$ cat src/rtl/approx_eval_pkg.sv
// Shared widths, FSM state encoding and saturating arithmetic for the
// approximate-adder error monitor.
package approx_eval_pkg;

  localparam int N_DEF     = 16;
  localparam int CNT_W_DEF = 32;
  localparam int ACC_W_DEF = 48;

  typedef enum logic [1:0] {
    IDLE   = 2'd0,
    RUN    = 2'd1,
    DRAIN  = 2'd2,
    REPORT = 2'd3
  } state_t;

  // Adds b to a and clamps at the all-ones value of a w-bit field (w <= 64).
  function automatic logic [63:0] sat_add(input logic [63:0] a, input logic [63:0] b, input int w);
    logic [64:0] sum;
    logic [64:0] lim;
    sum = {1'b0, a} + {1'b0, b};
    lim = (65'd1 << w) - 65'd1;
    if (sum > lim) begin
      sat_add = lim[63:0];
    end else begin
      sat_add = sum[63:0];
    end
  endfunction

endpackage

$ cat src/rtl/popcount_tree.sv
// Combinational population count of a W-bit vector.
module popcount_tree #(
  parameter int W = 17
) (
  input  logic [W-1:0]             vec,
  output logic [$clog2(W+1)-1:0]   cnt
);
  localparam int CW = $clog2(W + 1);

  // Sum of all set bits; synthesis balances the chain into an adder tree.
  always_comb begin
    cnt = '0;
    for (int i = 0; i < W; i++) begin
      cnt = cnt + CW'(vec[i]);
    end
  end

endmodule

$ cat src/rtl/approx_adder_error_monitor.sv
// Two-stage checker: stage 1 measures error distance and bit flips of each
// approximate sum, stage 2 accumulates saturating run statistics.
module approx_adder_error_monitor
  import approx_eval_pkg::*;
#(
  parameter int N      = N_DEF,
  parameter int HAS_CO = 0,
  parameter int CNT_W  = CNT_W_DEF,
  parameter int ACC_W  = ACC_W_DEF
) (
  input  logic             clk,
  input  logic             rst,
  input  logic             start,
  input  logic             finish,
  input  logic             in_valid,
  output logic             in_ready,
  input  logic [N-1:0]     x,
  input  logic [N-1:0]     y,
  input  logic [N-1:0]     approx_s,
  input  logic             approx_co,
  output logic             busy,
  output logic             res_valid,
  output logic [CNT_W-1:0] sample_cnt,
  output logic [CNT_W-1:0] err_cnt,
  output logic [ACC_W-1:0] sum_ed,
  output logic [N:0]       max_ed,
  output logic [CNT_W-1:0] bitflip_cnt
);
  localparam int HD_W = $clog2(N + 2);

  state_t           state_r;
  logic             in_ready_r;
  logic             busy_r;
  logic             res_valid_r;
  logic             s1_valid_r;
  logic [N:0]       s1_ed_r;
  logic [HD_W-1:0]  s1_hd_r;
  logic [CNT_W-1:0] sample_cnt_r;
  logic [CNT_W-1:0] err_cnt_r;
  logic [ACC_W-1:0] sum_ed_r;
  logic [N:0]       max_ed_r;
  logic [CNT_W-1:0] bitflip_cnt_r;

  logic [N:0]       exact_s;
  logic [N:0]       approx_full_s;
  logic [N:0]       ed_s;
  logic [HD_W-1:0]  hd_s;
  logic             accept_s;

  assign accept_s = in_valid && in_ready_r;

  // Exact reference sum and absolute error distance of the incoming sample.
  always_comb begin
    exact_s = {1'b0, x} + {1'b0, y};
    if (HAS_CO != 0) begin
      approx_full_s = {approx_co, approx_s};
    end else begin
      approx_full_s = {1'b0, approx_s};
    end
    if (exact_s >= approx_full_s) begin
      ed_s = exact_s - approx_full_s;
    end else begin
      ed_s = approx_full_s - exact_s;
    end
  end

  popcount_tree #(.W(N + 1)) u_popcount (
    .vec (exact_s ^ approx_full_s),
    .cnt (hd_s)
  );

  // Run-control FSM; start wins over finish and discards any run in progress.
  always_ff @(posedge clk) begin
    if (rst) begin
      state_r     <= IDLE;
      in_ready_r  <= 1'b0;
      busy_r      <= 1'b0;
      res_valid_r <= 1'b0;
    end else if (start) begin
      state_r     <= RUN;
      in_ready_r  <= 1'b1;
      busy_r      <= 1'b1;
      res_valid_r <= 1'b0;
    end else begin
      res_valid_r <= 1'b0;
      case (state_r)
        IDLE: begin
          in_ready_r <= 1'b0;
          busy_r     <= 1'b0;
        end
        RUN: begin
          if (finish) begin
            state_r    <= DRAIN;
            in_ready_r <= 1'b0;
          end else begin
            in_ready_r <= 1'b1;
          end
        end
        DRAIN: begin
          if (!s1_valid_r) begin
            state_r     <= REPORT;
            busy_r      <= 1'b0;
            res_valid_r <= 1'b1;
          end else begin
            busy_r <= 1'b1;
          end
        end
        REPORT: begin
          state_r <= IDLE;
        end
        default: begin
          state_r    <= IDLE;
          in_ready_r <= 1'b0;
          busy_r     <= 1'b0;
        end
      endcase
    end
  end

  // Stage 1 capture and stage 2 accumulation; start clears but still admits a coincident sample.
  always_ff @(posedge clk) begin
    if (rst) begin
      s1_valid_r    <= 1'b0;
      s1_ed_r       <= '0;
      s1_hd_r       <= '0;
      sample_cnt_r  <= '0;
      err_cnt_r     <= '0;
      sum_ed_r      <= '0;
      max_ed_r      <= '0;
      bitflip_cnt_r <= '0;
    end else begin
      s1_valid_r <= accept_s;
      if (accept_s) begin
        s1_ed_r <= ed_s;
        s1_hd_r <= hd_s;
      end else begin
        s1_ed_r <= s1_ed_r;
        s1_hd_r <= s1_hd_r;
      end
      if (start) begin
        sample_cnt_r  <= '0;
        err_cnt_r     <= '0;
        sum_ed_r      <= '0;
        max_ed_r      <= '0;
        bitflip_cnt_r <= '0;
      end else if (s1_valid_r) begin
        sample_cnt_r  <= CNT_W'(sat_add(64'(sample_cnt_r), 64'd1, CNT_W));
        err_cnt_r     <= CNT_W'(sat_add(64'(err_cnt_r), 64'(s1_ed_r != '0), CNT_W));
        sum_ed_r      <= ACC_W'(sat_add(64'(sum_ed_r), 64'(s1_ed_r), ACC_W));
        bitflip_cnt_r <= CNT_W'(sat_add(64'(bitflip_cnt_r), 64'(s1_hd_r), CNT_W));
        if (s1_ed_r > max_ed_r) begin
          max_ed_r <= s1_ed_r;
        end else begin
          max_ed_r <= max_ed_r;
        end
      end else begin
        sample_cnt_r <= sample_cnt_r;
      end
    end
  end

  assign in_ready    = in_ready_r;
  assign busy        = busy_r;
  assign res_valid   = res_valid_r;
  assign sample_cnt  = sample_cnt_r;
  assign err_cnt     = err_cnt_r;
  assign sum_ed      = sum_ed_r;
  assign max_ed      = max_ed_r;
  assign bitflip_cnt = bitflip_cnt_r;

endmodule

$ cat config.mk
export PLATFORM = asap7
export DESIGN_NAME = approx_adder_error_monitor
export DESIGN_NICKNAME = d
export VERILOG_FILES = /design/src/rtl/approx_eval_pkg.sv /design/src/rtl/popcount_tree.sv /design/src/rtl/approx_adder_error_monitor.sv
export SDC_FILE = /design/constraint.sdc
export NUM_CORES = 1
export LEC_CHECK = 0
export BUFFER_PORTS_ARGS = -buffer_cell BUFx4_ASAP7_75t_R
export CAP_MARGIN = 5
export CELL_PAD_IN_SITES_DETAIL_PLACEMENT = 1
export CELL_PAD_IN_SITES_GLOBAL_PLACEMENT = 1
export CORE_MARGIN = 2.5
export CORE_UTILIZATION = 50
export CORNER = TC
export DETAILED_ROUTE_END_ITERATION = 8
export PLACE_DENSITY_LB_ADDON = 0.12
export SKIP_CTS_REPAIR_TIMING = 1
export SLEW_MARGIN = 20
export SYNTH_ARGS = -nofsm -noshare
export SYNTH_HDL_FRONTEND = slang
export SYNTH_HIERARCHICAL = 1
export SYNTH_MINIMUM_KEEP_SIZE = 0
export SYNTH_SLANG_ARGS = --single-unit
$ cat constraint.sdc
# times in ps, capacitances in fF
create_clock -name clk -period 2220 [get_ports clk]
set_input_delay 111 -clock clk [delete_from_list [all_inputs] [get_ports clk]]
set_output_delay 111 -clock clk [all_outputs]
set_load 2 [all_outputs]
; ---- Yosys cells after proc, flatten, opt, wreduce, memory -nomap -nowiden
; Cells that the tools add are included.
[totals]
wordCells = 79
regBits = 189
in_bits = 54
[classes]
mux = 16
n_reduce_logical = 12
n_bitwise = 2
magnitude_cmp = 6
n_eq_ne = 7
addsub = 23
[op_table]
columns = operator, count
row1 = 33-bit by 32-bit greater-than comparator with 1-bit output (second input constant), 3
row2 = 32-bit two-way mux, 3
row3 = 5-bit by 1-bit adder with 5-bit output, 15
row4 = 48-bit by 17-bit adder with 49-bit output, 1
row5 = 49-bit by 48-bit greater-than comparator with 1-bit output (second input constant), 1
row6 = 48-bit two-way mux, 1
row7 = 32-bit by 1-bit adder with 33-bit output, 1
row8 = 32-bit by 1-bit adder with 33-bit output (second input constant), 1
row9 = 32-bit by 5-bit adder with 33-bit output, 1
row10 = 16-bit by 16-bit adder with 17-bit output, 1
row11 = 17-bit by 16-bit >= comparator with 1-bit output, 1
row12 = 17-bit greater-than comparator, 1
row13 = 17-bit two-way mux, 1
row14 = 17-bit nonzero test, 1
row15 = 16-bit by 17-bit subtractor with 17-bit output, 1
row16 = 17-bit by 16-bit subtractor with 17-bit output, 1
row17 = 17-bit by 16-bit XOR with 17-bit output, 1
row18 = 3-bit nonzero test, 3
row19 = 1-bit two-way mux, 6
row20 = 3-bit != test (second input constant), 2
row21 = 2-bit case mux with 3 select lines, 1
row22 = 3-bit AND reduction, 2
row23 = 2-bit == test (second input constant), 2
row24 = 2-bit two-way mux, 2
row25 = other kinds (11), 13

; ---- Logic depth before layout (Yosys ltp)
[logic_depth]
depth_word = 18
depth_mapped = 22

; ---- By module
; Netlist, hierarchy kept.
[modules_own_cells]
columns = module, area_each_um2, cells_per_inst, n_inst
row1 = approx_adder_error_monitor, 195.853, 1572, 1
row2 = popcount_tree, 6.109, 57, 1

; ---- Worst setup path after synthesis
; Ideal clock, no wire load.
[synth_path]
path_kind = input -> register
from = input y[0]
to = register s1_hd_r[3]
path_stages = 16
n_path_buf = 0
slack_ps = 1375.7
arrival_ps = 824.2
path_cell_list = NAND2x1 FAx1 XOR2x2 XOR2x2 FAx1 FAx1 INVx1 FAx1 INVx1 FAx1 AND2x2 FAx1 INVx1 FAx1 XNOR2x1 OA211x2
[synth_between]
elab_chain_cells = 18
[synth_rtl]
columns = element, line
row1 = "start, declared", approx_adder_error_monitor.sv:18  ; input logic [N-1:0] y,
row2 = 16-bit by 16-bit adder with 17-bit output *, approx_adder_error_monitor.sv:54  ; exact_s = {1'b0, x} + {1'b0, y};
row3 = 17-bit by 16-bit XOR with 17-bit output *, approx_adder_error_monitor.sv:68  ; .vec (exact_s ^ approx_full_s),
row4 = 1-bit by 1-bit adder with 2-bit output, popcount_tree.sv:14  ; cnt = cnt + CW'(vec[i]);
row5 = 5-bit by 1-bit adder with 5-bit output (14 in a row), popcount_tree.sv:14
row6 = 5-bit by 1-bit adder with 5-bit output *, popcount_tree.sv:14
row7 = net hd_s[3], approx_adder_error_monitor.sv:47  ; logic [HD_W-1:0] hd_s;
row8 = "end signal, assigned", approx_adder_error_monitor.sv:135  ; s1_hd_r <= hd_s;
row9 = "end signal, assigned", approx_adder_error_monitor.sv:138  ; s1_hd_r <= s1_hd_r;
row10 = "end, declared", approx_adder_error_monitor.sv:37  ; logic [HD_W-1:0] s1_hd_r;
; Mark *: on every way through the listed nets, which the timed path passes. The rest lies on a longest branch.
; A chain may end at the register's enable or synchronous reset.

; ---- Worst setup path after layout
[layout_path]
from = input x[4]
to = register s1_hd_r[3]
[layout_between]
elab_chain_cells = 15
[layout_rtl]
columns = element, line
row1 = "start, declared", approx_adder_error_monitor.sv:17  ; input logic [N-1:0] x,
row2 = 16-bit by 16-bit adder with 17-bit output *, approx_adder_error_monitor.sv:54
row3 = 17-bit by 16-bit XOR with 17-bit output *, approx_adder_error_monitor.sv:68
row4 = 5-bit by 1-bit adder with 5-bit output (12 in a row), popcount_tree.sv:14
row5 = 5-bit by 1-bit adder with 5-bit output *, popcount_tree.sv:14
row6 = net hd_s[3], approx_adder_error_monitor.sv:47
; Marks and branches as above.

==> flow_summary.yaml <==
setup_path:
  crit_path_cell_trace: "BUFx4 > XOR2x2 > AND3x1 > AO21x1 > AO21x1 > XNOR2x2 > XOR2x1 > INVx3 > INVx1 > FAx1 > INVx1 > FAx1 > FAx1 > XNOR2x2 > XNOR2x2 > FAx1 > INVx1 > FAx1 > INVx1 > FAx1 > XNOR2x1 > OA211x2"
  reg2reg_from: "s1_hd_r[1]$_SDFFE_PP0P_"
  worst-r2r-setup-slack_ps: 1571
  cp_top_family: "adder cells"
  r2r_end: "bitflip_cnt[17]$_SDFFE_PP0P_"
  crit_top_cell: "FAx1"
  critPathMaxFanout: 8
  cp-end-kind: "flop"
  required_ps: 2291
  critPathLaunchType: "input port"
  arrival_ps: 931
  max_stage_delay_ps: 95
  crit_type: "input port to flop"
  crit_buf_inv: 6
  ff2ff_path_depth: 12
  crit_slowest_cell: "FAx1"
sta:
  relSlewSlack_pct: 27.59
  rsz0062_at_grt: "no"
  max_freq_mhz: 1163
  setup_viol: 0
  fin_ws_ps: 1360
  min_period_over_period_pct: 38.72
  min_period_ps: 859.6
  tns_ps: 0
  finClkSkew_ps: 6.765
  hold_viol_final: 0
  worst_pin_slew_ps: 231.7
  drv_slew: 0
die:
  rows: 73
  initial_core_util_pct: 51.15
  die_w_um: 25.10
  chipHeight_um: 25.10
  fp.coreArea_um2: 394.9
  die-area_um2: 629.9
  pin_count: 218
global_routing:
  grt_max_degree: 104
  grt_pass1_wl_mm: 7.309
  grt_usage_pct: 8.786
  grt_pass1_vias: 14110
  grt_overflow_total: 0
routing:
  detail_route.first_pass.iterations: 4
  post_drt_wl_per_cell_um: 2.406
  vias_per_cell: 7.492
  postRouteAntennaNets: 0
  remaining_drc_errors: 0
  vias: 14590
  routed_wl_mm: 4.685
  drtIter0Drc: 282
job:
  drv_cap: 0
placed_design:
  port_buffers: 216
  dp_slack_ps: 1267
  globalplace.congestion: 0.5781
  dpl-instance-area_um2: 222.3
  dp_hpwl_mm: 3.756
power:
  clkPwrFrac_pct: 28.2
  vdd_drop_max_mv: 0.6818
  seqPwrFrac_pct: 32.1
  p_comb_share_pct: 39.7
  leakage_nw: 235.5
  switching_share_pct: 33.69
  p_per_area_mw_per_mm2: 1474
  p_switching_w: 0.0001135
  intPower_w: 0.0002232
layout:
  final_common_cell: "INVx1"
  drive_above_1_share_pct: 45.70
  n_antenna_cell: 0
  regArea_um2: 55.11
  filler_cell_count: 2870
  multiInputGateArea_um2: 129.8
  final_cell_area_um2: 228.6
  area_growth_pct: 13.19
  final_cell_mix: "INVx1 (241), BUFx4 (217), DFFHQNx1 (189)"
  nets: 1860
min_path:
  min_to: "state_r[0]$_SDFFE_PP0P_"
  min-delay-start: "rst"
  hold_class: "input port to flop"
  hold_path_depth: 2
cts:
  clk_path_buf_depth: 2
  root_buffer: "BUFx4"
  clock-sinks: 189
  numCtsBuffers: 17
  htreeDepth: 4
  clkTransAtPathRegs_ps: 18
  insertion_delay_ps: 92
  cts_tree: "done"
logic_synthesis:
  syn_area_per_cell_um2: 0.1240
  synth_area_um2: 202.0
  synthDistinctLibCells: 50
  synth_comb_area_leader: "compound AO/OA/AOI/OAI gates"
  synth-xor-area-share_pct: 13.35
  synth_nets: 1701
  synth_compound_area_share_pct: 26.25
  synth_cells: 1629
  ys_warn_count: 33
  seq_area_frac_synth_pct: 27.29
  synth-adder-area-share_pct: 4.945
  synth-simple-area-share_pct: 19.74
  synth-seq-cells: 189
run_status:
  status: "finished clean"
-- through the flow --
step           utilization (%)  hold WS [ps]  cells  power (W)
2_1_floorplan                -         54.09   1629  0.0002332
3_3_place_gp             56.30         56.71   1915  0.0002448
3_5_place_dp             56.30         57.04   1915  0.0002462
4_1_cts                  57.89         37.24   1947  0.0003390
5_1_grt                  57.89         36.98   1947  0.0003483
6_report                 57.89         44.48   1947  0.0003369
-- cells by family after synthesis --
family | after synthesis
compound gates | 454
flops | 189
xor+xnor | 167
buf+inv | 323
fa+ha+maj | 66
simple gates | 430
-- area by class of cell --
class,count,share of cell area [%]
timing repair buffer,220,9.822
clock buffer,25,2.443
clock inverter,7,0.2998
sequential,189,24.11
inverter,243,4.669
multi-input combinational,1117,56.80
tap,146,1.862
-- how the worst max path moves through the flow --
| stage | from | end | slack [ps] | cells past startpoint |
|---|---|---|---|---|
| final | x[4] | s1_hd_r[3]$_SDFFE_PP0P_ | 1360 | 22 |
| after global routing | x[4] | s1_hd_r[3]$_SDFFE_PP0P_ | 1336 | 22 |
| after CTS | x[4] | s1_hd_r[3]$_SDFFE_PP0P_ | 1367 | 22 |
| after detailed placement | x[4] | s1_hd_r[3]$_SDFFE_PP0P_ | 1267 | 22 |
| after global placement | x[4] | s1_hd_r[3]$_SDFFE_PP0P_ | 1278 | 22 |
| after floorplan | y[0] | s1_hd_r[3]$_SDFFE_PP0P_ | 1376 | 16 |
-- Yosys cell counts, drive strengths merged --
master,count,area (µm²)
BUF,80,6.342
OA21,129,13.17
NOR2,40,3.499
DFFHQN,189,55.11
AO222,2,0.3499
AND3,29,2.537
AO221,22,3.208
OA22,3,0.4374
FA,18,3.674
XOR2,28,4.505
AO21,86,7.552
AOI21,34,3.966
NAND2,60,5.307
AOI211,10,1.750
AO22,8,1.050
NAND3,4,0.6415
OA221,1,0.2333
AND5,2,0.2333
AO31,6,1.400
OR5,11,1.283
NOR3,8,1.414
OAI22,6,0.8748
AND4,17,1.735
AND2,78,6.823
XNOR2,139,22.45
AOI221,5,1.021
OA31,3,0.6561
INV,243,10.67
OAI21,43,5.016
OA211,73,8.515
OR2,59,5.161
OR4,38,3.878
AO211,7,1.633
AOI22,11,1.604
OR3,84,7.363
MAJ,48,6.313
AO32,5,0.5832
-- flip-flops by register name (all words and copies together), names as in the netlist --
| name | cells |
|---|---|
| bitflip_cnt | 32 |
| busy | 1 |
| err_cnt | 32 |
| in_ready | 1 |
| max_ed | 17 |
| res_valid | 1 |
| s1_ed_r | 17 |
| s1_hd_r | 5 |
| s1_valid_r | 1 |
| sample_cnt | 32 |
| state_r | 2 |
| sum_ed | 48 |
-- power groups by stage --
stage	logic [W]	clock network, W	registers [W]
after CTS	0.000135	0.0000961	0.000108
after global routing	0.000141	0.0000990	0.000108
after floorplan	0.000124	0	0.000109
after global placement	0.000133	0	0.000112
after detailed placement	0.000134	0	0.000112
final	0.000134	0.0000949	0.000108
-- worst register-to-register path, stage by stage, from the launching register on --
cell and delay [ps]:
DFFHQNx1 71, OA22x2 39, OA31x2 28, OA211x2 37, OR3x1 41, OR3x1 41
OR4x1 55, OR4x1 49, OR2x2 32, OR4x1 50, INVx1 20, AND4x1 113
OA21x2 62
-- layer usage --
metal | up-vias | wire (µm) | track usage, %
M4 | 157 | 347 | 3.389
M2 | 8090 | 1787 | 18.10
M7 | - | 0 | 0
M5 | 0 | 155 | 2.280
M3 | 526 | 2394 | 18.69
M6 | 0 | 0 | 0
M1 | 5813 | - | -
Note: power is estimated with default switching activity, not from simulation.
